`src/rtl/program_loader_pkg.sv`:
```
// Constants shared by the program loader and the debug unit.
package program_loader_pkg;

  localparam logic [1:0] ST_IDLE  = 2'b00;
  localparam logic [1:0] ST_LOAD  = 2'b01;
  localparam logic [1:0] ST_DONE  = 2'b10;
  localparam logic [1:0] ST_ERROR = 2'b11;

  localparam logic [31:0]  HALT_INSTR      = 32'hFFFF_FFFF;
  localparam int unsigned  BYTES_PER_INSTR = 4;

endpackage

```
`src/rtl/loader_word_assembler.sv`:
```
// Big-endian byte-to-word assembler; flags a word-aligned HALT as its last byte arrives.
module loader_word_assembler #(
  parameter int unsigned                      MEMORY_WIDTH   = 8,
  parameter int unsigned                      NB_INSTRUCTION = 32,
  parameter logic [NB_INSTRUCTION-1:0]        HALT_WORD      = '1
) (
  input  logic                    clock_i,
  input  logic                    reset_i,
  input  logic                    clear_i,
  input  logic                    shift_i,
  input  logic [MEMORY_WIDTH-1:0] byte_i,
  output logic                    is_halt_c_o
);
  import program_loader_pkg::*;

  localparam int unsigned SH_W   = NB_INSTRUCTION - MEMORY_WIDTH;
  localparam int unsigned LANE_W = $clog2(BYTES_PER_INSTR);

  logic [SH_W-1:0]   shift_q, shift_d;
  logic [LANE_W-1:0] lane_q, lane_d;

  always_comb begin
    shift_d = shift_q;
    lane_d  = lane_q;
    if (clear_i) begin
      shift_d = '0;
      lane_d  = '0;
    end else if (shift_i) begin
      shift_d = {shift_q[SH_W-MEMORY_WIDTH-1:0], byte_i};
      lane_d  = lane_q + LANE_W'(1);
    end
  end

  always_ff @(posedge clock_i or posedge reset_i) begin
    if (reset_i) begin
      shift_q <= '0;
      lane_q  <= '0;
    end else begin
      shift_q <= shift_d;
      lane_q  <= lane_d;
    end
  end

  // Only the last lane of a word can complete a HALT; straddling patterns never match.
  assign is_halt_c_o = (lane_q == LANE_W'(BYTES_PER_INSTR - 1)) &&
                       ({shift_q, byte_i} == HALT_WORD);

endmodule

```
`src/rtl/program_loader.sv`:
```
// Streams UART bytes into instruction memory until a word-aligned HALT or overflow.
module program_loader #(
  parameter int unsigned               MEMORY_WIDTH   = 8,
  parameter int unsigned               MEMORY_DEPTH   = 64,
  parameter int unsigned               NB_ADDR        = 32,
  parameter int unsigned               NB_INSTRUCTION = 32,
  parameter logic [NB_INSTRUCTION-1:0] HALT_INSTR     = program_loader_pkg::HALT_INSTR
) (
  input  logic                    i_clock,
  input  logic                    i_reset,
  input  logic                    i_start_load,
  input  logic                    i_rx_done,
  input  logic [MEMORY_WIDTH-1:0] i_rx_data,
  output logic                    o_write_enable,
  output logic [MEMORY_WIDTH-1:0] o_write_data,
  output logic [NB_ADDR-1:0]      o_write_addr,
  output logic                    o_busy,
  output logic                    o_load_done,
  output logic                    o_error
);
  import program_loader_pkg::*;

  localparam int unsigned CNT_W = $clog2(MEMORY_DEPTH) + 1;

  logic [1:0]              state_q, state_d;
  logic [CNT_W-1:0]        cnt_q, cnt_d;
  logic                    we_q, we_d;
  logic [MEMORY_WIDTH-1:0] wdata_q, wdata_d;
  logic [NB_ADDR-1:0]      waddr_q, waddr_d;
  logic                    busy_q, busy_d;
  logic                    done_q, done_d;
  logic                    err_q, err_d;
  logic                    asm_clear, asm_shift, is_halt_c;

  loader_word_assembler #(
    .MEMORY_WIDTH   (MEMORY_WIDTH),
    .NB_INSTRUCTION (NB_INSTRUCTION),
    .HALT_WORD      (HALT_INSTR)
  ) u_word_assembler (
    .clock_i     (i_clock),
    .reset_i     (i_reset),
    .clear_i     (asm_clear),
    .shift_i     (asm_shift),
    .byte_i      (i_rx_data),
    .is_halt_c_o (is_halt_c)
  );

  always_comb begin
    state_d   = state_q;
    cnt_d     = cnt_q;
    we_d      = 1'b0;
    wdata_d   = wdata_q;
    waddr_d   = waddr_q;
    asm_clear = 1'b0;
    asm_shift = 1'b0;
    case (state_q)
      ST_LOAD: begin
        if (i_rx_done) begin
          if (cnt_q < CNT_W'(MEMORY_DEPTH)) begin
            we_d      = 1'b1;
            wdata_d   = i_rx_data;
            waddr_d   = NB_ADDR'(cnt_q);
            cnt_d     = cnt_q + CNT_W'(1);
            asm_shift = 1'b1;
            if (is_halt_c) state_d = ST_DONE;
          end else begin
            state_d = ST_ERROR;
          end
        end
      end
      // IDLE, DONE and ERROR drop bytes and restart a fresh load on request.
      default: begin
        if (i_start_load) begin
          state_d   = ST_LOAD;
          cnt_d     = '0;
          asm_clear = 1'b1;
        end
      end
    endcase
    busy_d = (state_d == ST_LOAD);
    done_d = (state_d == ST_DONE);
    err_d  = (state_d == ST_ERROR);
  end

  always_ff @(posedge i_clock or posedge i_reset) begin
    if (i_reset) begin
      state_q <= ST_IDLE;
      cnt_q   <= '0;
      we_q    <= 1'b0;
      wdata_q <= '0;
      waddr_q <= '0;
      busy_q  <= 1'b0;
      done_q  <= 1'b0;
      err_q   <= 1'b0;
    end else begin
      state_q <= state_d;
      cnt_q   <= cnt_d;
      we_q    <= we_d;
      wdata_q <= wdata_d;
      waddr_q <= waddr_d;
      busy_q  <= busy_d;
      done_q  <= done_d;
      err_q   <= err_d;
    end
  end

  assign o_write_enable = we_q;
  assign o_write_data   = wdata_q;
  assign o_write_addr   = waddr_q;
  assign o_busy         = busy_q;
  assign o_load_done    = done_q;
  assign o_error        = err_q;

endmodule
```
`config.mk`:
```
export PLATFORM = ihp-sg13g2
export DESIGN_NAME = program_loader
export DESIGN_NICKNAME = d
export VERILOG_FILES = /design/src/rtl/program_loader_pkg.sv /design/src/rtl/loader_word_assembler.sv /design/src/rtl/program_loader.sv
export SDC_FILE = /design/constraint.sdc
export NUM_CORES = 1
export LEC_CHECK = 0
export BUFFER_PORTS_ARGS = -buffer_cell sg13g2_buf_4
export CAP_MARGIN = 10
export CORE_MARGIN = 25
export CORE_UTILIZATION = 30
export DETAILED_ROUTE_END_ITERATION = 10
export GPL_ROUTABILITY_DRIVEN = 0
export GPL_TIMING_DRIVEN = 0
export PLACE_DENSITY = 0.61
export SLEW_MARGIN = 10
export SYNTH_ARGS = -nofsm -noshare
export SYNTH_HDL_FRONTEND = slang
export SYNTH_SLANG_ARGS = --single-unit
```
`constraint.sdc`:
```
create_clock -name i_clock -period 1.8 [get_ports i_clock]
set_input_delay 0.18 -clock i_clock [delete_from_list [all_inputs] [get_ports i_clock]]
set_output_delay 0.18 -clock i_clock [all_outputs]
set_load 0.05 [all_outputs]
```
==> out/metrics.csv, run 1 <==
stage,metric,value,unit
placement,hpwl,6.71,mm
clock_tree,hold_buffers,0,
die,taps,0,
final_layout,num-fill-cells,917,
die,num_io_pins,56,
clock_tree,cts.path.max_buffers,2,
die,start_util,31.0,%
yosys,yosys.area.top_type_share,60.6,%
drt,drc_errors,0,
final_layout,post_route_cells_drive_above_1_share,15.5,%
sta,min_period,1.61,ns
die,fp.dieH,171,um
global_route,grt_pass1_wl,13.1,mm
final_layout,final_cells,330,
clock_tree,numCtsBuffers,9,
setup_path,crit_arrival,1.71,ns
clock_tree,cts_setup_buffers,0,
setup_path,startpoint_type,flip-flop,
yosys,syn_avg_cell_area,17.7,um2
global_route,grt_max_degree,9,
sta,hold_ws,0.132,ns
clock_tree,htreeDepth,3,
final_layout,syn_to_final_growth,20.4,%
power_and_ir_drop,cellPowerDensity,637,nW/um2
placement,dp.cells,319,
die,rows,31,
yosys,synth_seq_cells,54,
placement,portBuffers,30,
die,die_area,29100,um2
final_layout,antennaDiodeCount,0,
setup_path,required,1.90,ns
power_and_ir_drop,p_leak,572,nW
hold_path,hp-class,primary input to flip-flop,
yosys,yosys_warnings,1,
drt,vias,1767,
global_route,overflow,0,
clock_tree,cts-root-buf,buf_4,
drt,wl,8.31,mm
drt,wl_per_cell,25.2,um
sta,rsz0062_at_grt,no,
sta,tightest_slew,0.264,ns
drt,drt_iter0_drc,93,
setup_path,cp_max_fo,8,
global_route,grt_pass1_vias,2021,
yosys,synth_area,4360,um2
clock_tree,clkTransAtPathRegs,0.05,ns
final_layout,utilization,37.4,%
sta,period_share,89.7,%
global_route,grt_antenna_before_repair,0,
yosys,synth_area_leaders,"dfrbpq_1 (61%), nand2_1 (5.8%), o21ai_1 (5.8%)",
sta,hold_viol_final,0,
die,core-area,14100,um2
sta,drv_slew,0,
drt,routed-wl-metal3,4.11,mm
setup_path,path_class,flip-flop to flip-flop,
flow_run,drv_cap,0,
drt,wl_metal4,57,um
drt,highest_layer,Metal4,
drt,antenna_left,0,
drt,viasPerCell,5.35,
setup_path,endpoint_kind,flip-flop,
clock_tree,clock_latency,0.23,ns
yosys,yosysUniqueCellTypes,27,
clock_tree,cts_tree,built,
sta,setup_viol,0,
sta,max_slew_margin,89.5,%
power_and_ir_drop,ir_drop,0.00597,V
placement,place_ws,0.225,ns
die,die-width,171,um
run_status,outcome,completed,
clock_tree,clock-sinks,54,
sta,fin_setup_tns,0,ns
final_layout,fin_nets,342,
clock_tree,cts_resized,0,
sta,fin_skew,0.00656,ns
yosys,ys_seq_area_share,60.6,%
sta,drv_fanout,0,
yosys,syn_inst,246,
sta,timing.fmax,619,MHz
drt,wl_metal2,4.15,mm
yosys,yosysTopAreaCell,dfrbpq_1,
drt,firstDrtPassIters,4,
sta,worst_slack,0.186,ns
global_route,grt_usage,4.10,%
yosys,synth-main-ff-cell,dfrbpq_1,
==> synth_stat cells (all sizes together), types with 2 or more instances <==
cell / count
mux2: 6
nand2: 37
dfrbpq: 54
nor2: 8
a21o: 2
xor2: 5
nand3: 5
a21oi: 10
inv: 29
buf: 33
o21ai: 28
and2: 4
nor2b: 4
nand4: 14
==> cells by family (layout without fill, tap and decap cells) <==
| group | after synthesis | in the layout | synth area share, % |
|---|---|---|---|
| buf+inv | 62 | 122 | 11.0 |
| simple gates | 78 | 78 | 15.6 |
| compound gates | 40 | 40 | 8.48 |
| flops | 54 | 54 | 60.6 |
| xor+xnor | 5 | 5 | 1.66 |
| other cells | 1 | 25 | 0.166 |
| mux | 6 | 6 | 2.49 |
==> registers in the layout, summed over array words and instances (netlist names), 2 cells and up <==
register                  cells
u_word_assembler.lane_q       2
o_write_data                  8
u_word_assembler.shift_q     24
o_write_addr                  7
cnt_q                         7
state_q                       2
==> report_power, final <==
part / total, W / internal, W / switching, W
sequential: 0.00220 / 0.00205 / 0.000149
combinational: 0.000715 / 0.000281 / 0.000434
clock: 0.000433 / 0.000188 / 0.000244
==> routing by layer <==
metal	vias to the layer above	GRT usage, %
Metal5	-	0
Metal4	0	0
Metal3	10	7.10
Metal2	793	9.55
Metal1	964	-
==> critical path, stage by stage, from the launching register on <==
cell      delay [ns]
dfrbpq_1        0.21
nor2b_2         0.15
buf_8           0.10
buf_1           0.17
mux2_1          0.17
buf_8           0.08
buf_1           0.18
buf_8           0.13
buf_1           0.15
nand2_1         0.09
o21ai_1         0.05
==> cell usage in the layout (no fill, tap or decap), types with 5 or more instances in the layout <==
cell,instances
a21oi_1,10
buf_1,45
buf_4,40
dfrbpq_1,54
inv_1,30
mux2_1,6
nand2_1,35
nand3_1,5
nand4_1,14
nor2_1,8
o21ai_1,28
tielo,25
xor2_1,5
==> final timing paths <==
path                                           endpoint            start  cells past startpoint  slack [ns]
min reg2reg                             o_write_addr[6]  o_write_addr[6]                      1        0.28
max in group asynchronous               o_write_data[2]          i_reset                      5        0.97
max                        u_word_assembler.shift_q[16]       state_q[0]                     10        0.19
min                                     o_write_data[0]     i_rx_data[0]                      3        0.13
max reg2reg                u_word_assembler.shift_q[16]       state_q[0]                     10        0.19
min in group asynchronous   u_word_assembler.shift_q[7]          i_reset                      4        0.49
==> cell type report <==
type                    count  area (um2)  area share, %
flip-flops and latches     54        2650           50.4
tie cells                  25         181           3.45
inverters                  29         163           3.11
clock buffers               9         131           2.49
repair buffers             49         573           10.9
clock inverters             2        10.9          0.207
plain buffers              33         316           6.01
multi-input cells         129        1230           23.5
==> metrics by stage <==
step           area (um2)  total power (W)
2_1_floorplan        4540          0.00268
3_3_place_gp         4970          0.00292
3_5_place_dp         5110          0.00294
4_1_cts              5250          0.00338
5_1_grt              5250          0.00351
6_report             5250          0.00335
No activity file was read; power rests on OpenSTA's default activity.
==> run 2, diff against run 1 <==
--- a/config.mk
+++ b/config.mk
@@ -13,7 +13,8 @@
 export GPL_ROUTABILITY_DRIVEN = 0
 export GPL_TIMING_DRIVEN = 0
 export PLACE_DENSITY = 0.61
-export SLEW_MARGIN = 10
+export RECOVER_POWER = 100
+export SLEW_MARGIN = 5
 export SYNTH_ARGS = -nofsm -noshare
 export SYNTH_HDL_FRONTEND = slang
 export SYNTH_SLANG_ARGS = --single-unit
==> run 2 against run 1 <==
Effect of this change:
- global-route usage unchanged
- final cell count unchanged
- largest cell class unchanged
- register-to-register slack about the same
- sequential cell count unchanged
- via count about the same
- highest routed layer unchanged
- clock power about the same
- utilization decreased by 1.4 points
- critical path type unchanged
- die area unchanged
==> out/metrics.csv, run 2 (synthesized netlist as in run 1, its figures left out) <==
stage,metric,value,unit
die,core-area,14100,um2
hold_path,holdCritStartpoint,i_rx_data[5],
die,start_util,31.0,%
run_status,outcome,completed,
setup_path,max_stage_delay,0.21,ns
hold_path,hp-class,primary input to flip-flop,
setup_path,cpMostUsedCell,buf_1,
drt,wl_per_cell,25.3,um
sta,fin_setup_tns,0,ns
sta,fin_skew,0.00643,ns
global_route,grtUsagemetal2,9.55,%
die,rows,31,
final_layout,utilization,35.9,%
global_route,grt_usage,4.10,%
drt,firstDrtPassIters,4,
flow_run,drv_cap,0,
drt,drc_errors,0,
clock_tree,cts_resized,0,
global_route,grtUsagemetal3,7.10,%
global_route,grt_pass1_wl,13.1,mm
die,fp.dieH,171,um
setup_path,path_class,flip-flop to flip-flop,
final_layout,syn_to_final_growth,15.8,%
final_layout,layout_commonest_cell,buf_1,
drt,wl,8.34,mm
setup_path,crit_arrival,1.70,ns
drt,routed-wl-metal3,4.13,mm
power_and_ir_drop,cellPowerDensity,645,nW/um2
placement,portBuffers,30,
sta,drv_slew,0,
setup_path,r2r_setup_slack,0.20,ns
drt,wl_metal4,66,um
sta,drv_fanout,0,
placement,hpwl,6.71,mm
final_layout,most-common-layout-cells,"buf_1 (69), dfrbpq_1 (54), nand2_1 (36)",
clock_tree,cts-root-buf,buf_4,
power_and_ir_drop,pwr-share-seq,67.4,%
final_layout,regMostFlops,u_word_assembler.shift_q,
global_route,grt_pass1_vias,2021,
sta,hold_viol_final,0,
clock_tree,cts_setup_buffers,0,
sta,hold_ws,0.132,ns
clock_tree,cts_tree,built,
final_layout,final_cells,330,
hold_path,min_path_cells,3,
sta,period_share,89.0,%
setup_path,rr_worst_depth,10,
drt,antenna_left,0,
placement,dp.cells,319,
power_and_ir_drop,p_comb_share,19.4,%
sta,min_period,1.60,ns
sta,tightest_slew,0.268,ns
global_route,overflow,0,
clock_tree,clock_latency,0.23,ns
die,die_area,29100,um2
final_layout,antennaDiodeCount,0,
die,num_io_pins,56,
sta,setup_viol,0,
final_layout,largest_register_ffs,24,
clock_tree,cts.path.max_buffers,2,
global_route,top_usage_layer,Metal2,
global_route,grt_util_metal4,0,%
die,die-width,171,um
power_and_ir_drop,internal_power,0.00244,W
clock_tree,clock-sinks,54,
sta,max_slew_margin,89.3,%
final_layout,post_route_cells_drive_above_1_share,7.58,%
setup_path,endpoint_kind,flip-flop,
setup_path,cp_max_fo,8,
power_and_ir_drop,p_leak,578,nW
power_and_ir_drop,pwr-share-clk,13.3,%
global_route,grt_antenna_before_repair,0,
sta,timing.fmax,624,MHz
setup_path,required,1.89,ns
power_and_ir_drop,switchingPower,0.000818,W
final_layout,fin_nets,342,
power_and_ir_drop,p_sw_share,25.1,%
clock_tree,hold_buffers,0,
power_and_ir_drop,p_total,0.00326,W
setup_path,path_cells,nor2b_2 > buf_1 > buf_1 > mux2_1 > buf_1 > buf_1 > buf_8 > buf_1 > nand2_1 > o21ai_1,
setup_path,r2r-end,u_word_assembler.shift_q[16],
drt,viasPerCell,5.36,
drt,drt_iter0_drc,93,
clock_tree,numCtsBuffers,9,
clock_tree,htreeDepth,3,
drt,wl_metal2,4.14,mm
setup_path,slowest_stage,dfrbpq_1,
hold_path,hold_end,o_write_data[5],
sta,rsz0062_at_grt,no,
setup_path,reg2reg_from,state_q[0],
die,taps,0,
clock_tree,clkTransAtPathRegs,0.05,ns
power_and_ir_drop,ir_drop,0.00357,V
drt,vias,1768,
setup_path,startpoint_type,flip-flop,
global_route,grt_max_degree,9,
run 2: cell count changes in the layout (fill, tap and decap cells not counted), sizes merged:
cell	change
buf	-1
dlygate4sd2	+1
run 2: cell type report:
type	count	area [um2]
Clock inverter	2	10.9
Multi-Input combinational cell	129	1230
Fill cell	931	9010
Inverter	29	163
Clock buffer	9	131
Tie cell	25	181
Buffer	33	258
Timing Repair Buffer	49	435
Sequential cell	54	2650
run 2: metal layers:
layer / part of all wire (%) / vias to the layer above
Metal1: - / 963
Metal2: 50 / 790
Metal3: 50 / 15
Metal4: 0.79 / 0
Metal5: 0 / -
run 2: through the flow:
step	cell area (um2)	setup WS (ns)
CTS	5250	0.195
finish	5050	0.199
global placement	4970	0.0397
global route	5050	0.0508
floorplan	4540	0.466
detailed placement	5110	0.225
run 2: how the worst max path moves through the flow:
stage	from	to	slack [ns]	depth (start not counted)
floorplan	i_reset	cnt_q[0]	0.47	1
global placement	i_reset	u_word_assembler.shift_q[21]	0.04	2
detailed placement	state_q[0]	u_word_assembler.shift_q[17]	0.23	10
CTS	state_q[0]	u_word_assembler.shift_q[16]	0.20	10
global route	state_q[0]	u_word_assembler.shift_q[21]	0.05	10
finish	state_q[0]	u_word_assembler.shift_q[16]	0.20	10
run 2: critical path: cells and delay by family, from the launching register on:
| family | cells | cell delay [ns] |
|---|---|---|
| AOI/OAI and AO/OA | 1 | 0.05 |
| buffers and inverters | 6 | 0.86 |
| DFF | 1 | 0.21 |
| and+or+nand+nor | 2 | 0.21 |
| muxes | 1 | 0.14 |
run 2: power groups by stage:
stage | clock [W] | combinational, W | sequential [W]
after floorplan | 0 | 0.000342 | 0.00234
after global placement | 0 | 0.000692 | 0.00222
after detailed placement | 0 | 0.000717 | 0.00223
after CTS | 0.000449 | 0.000723 | 0.00220
after global routing | 0.000496 | 0.000701 | 0.00223
final | 0.000432 | 0.000632 | 0.00220
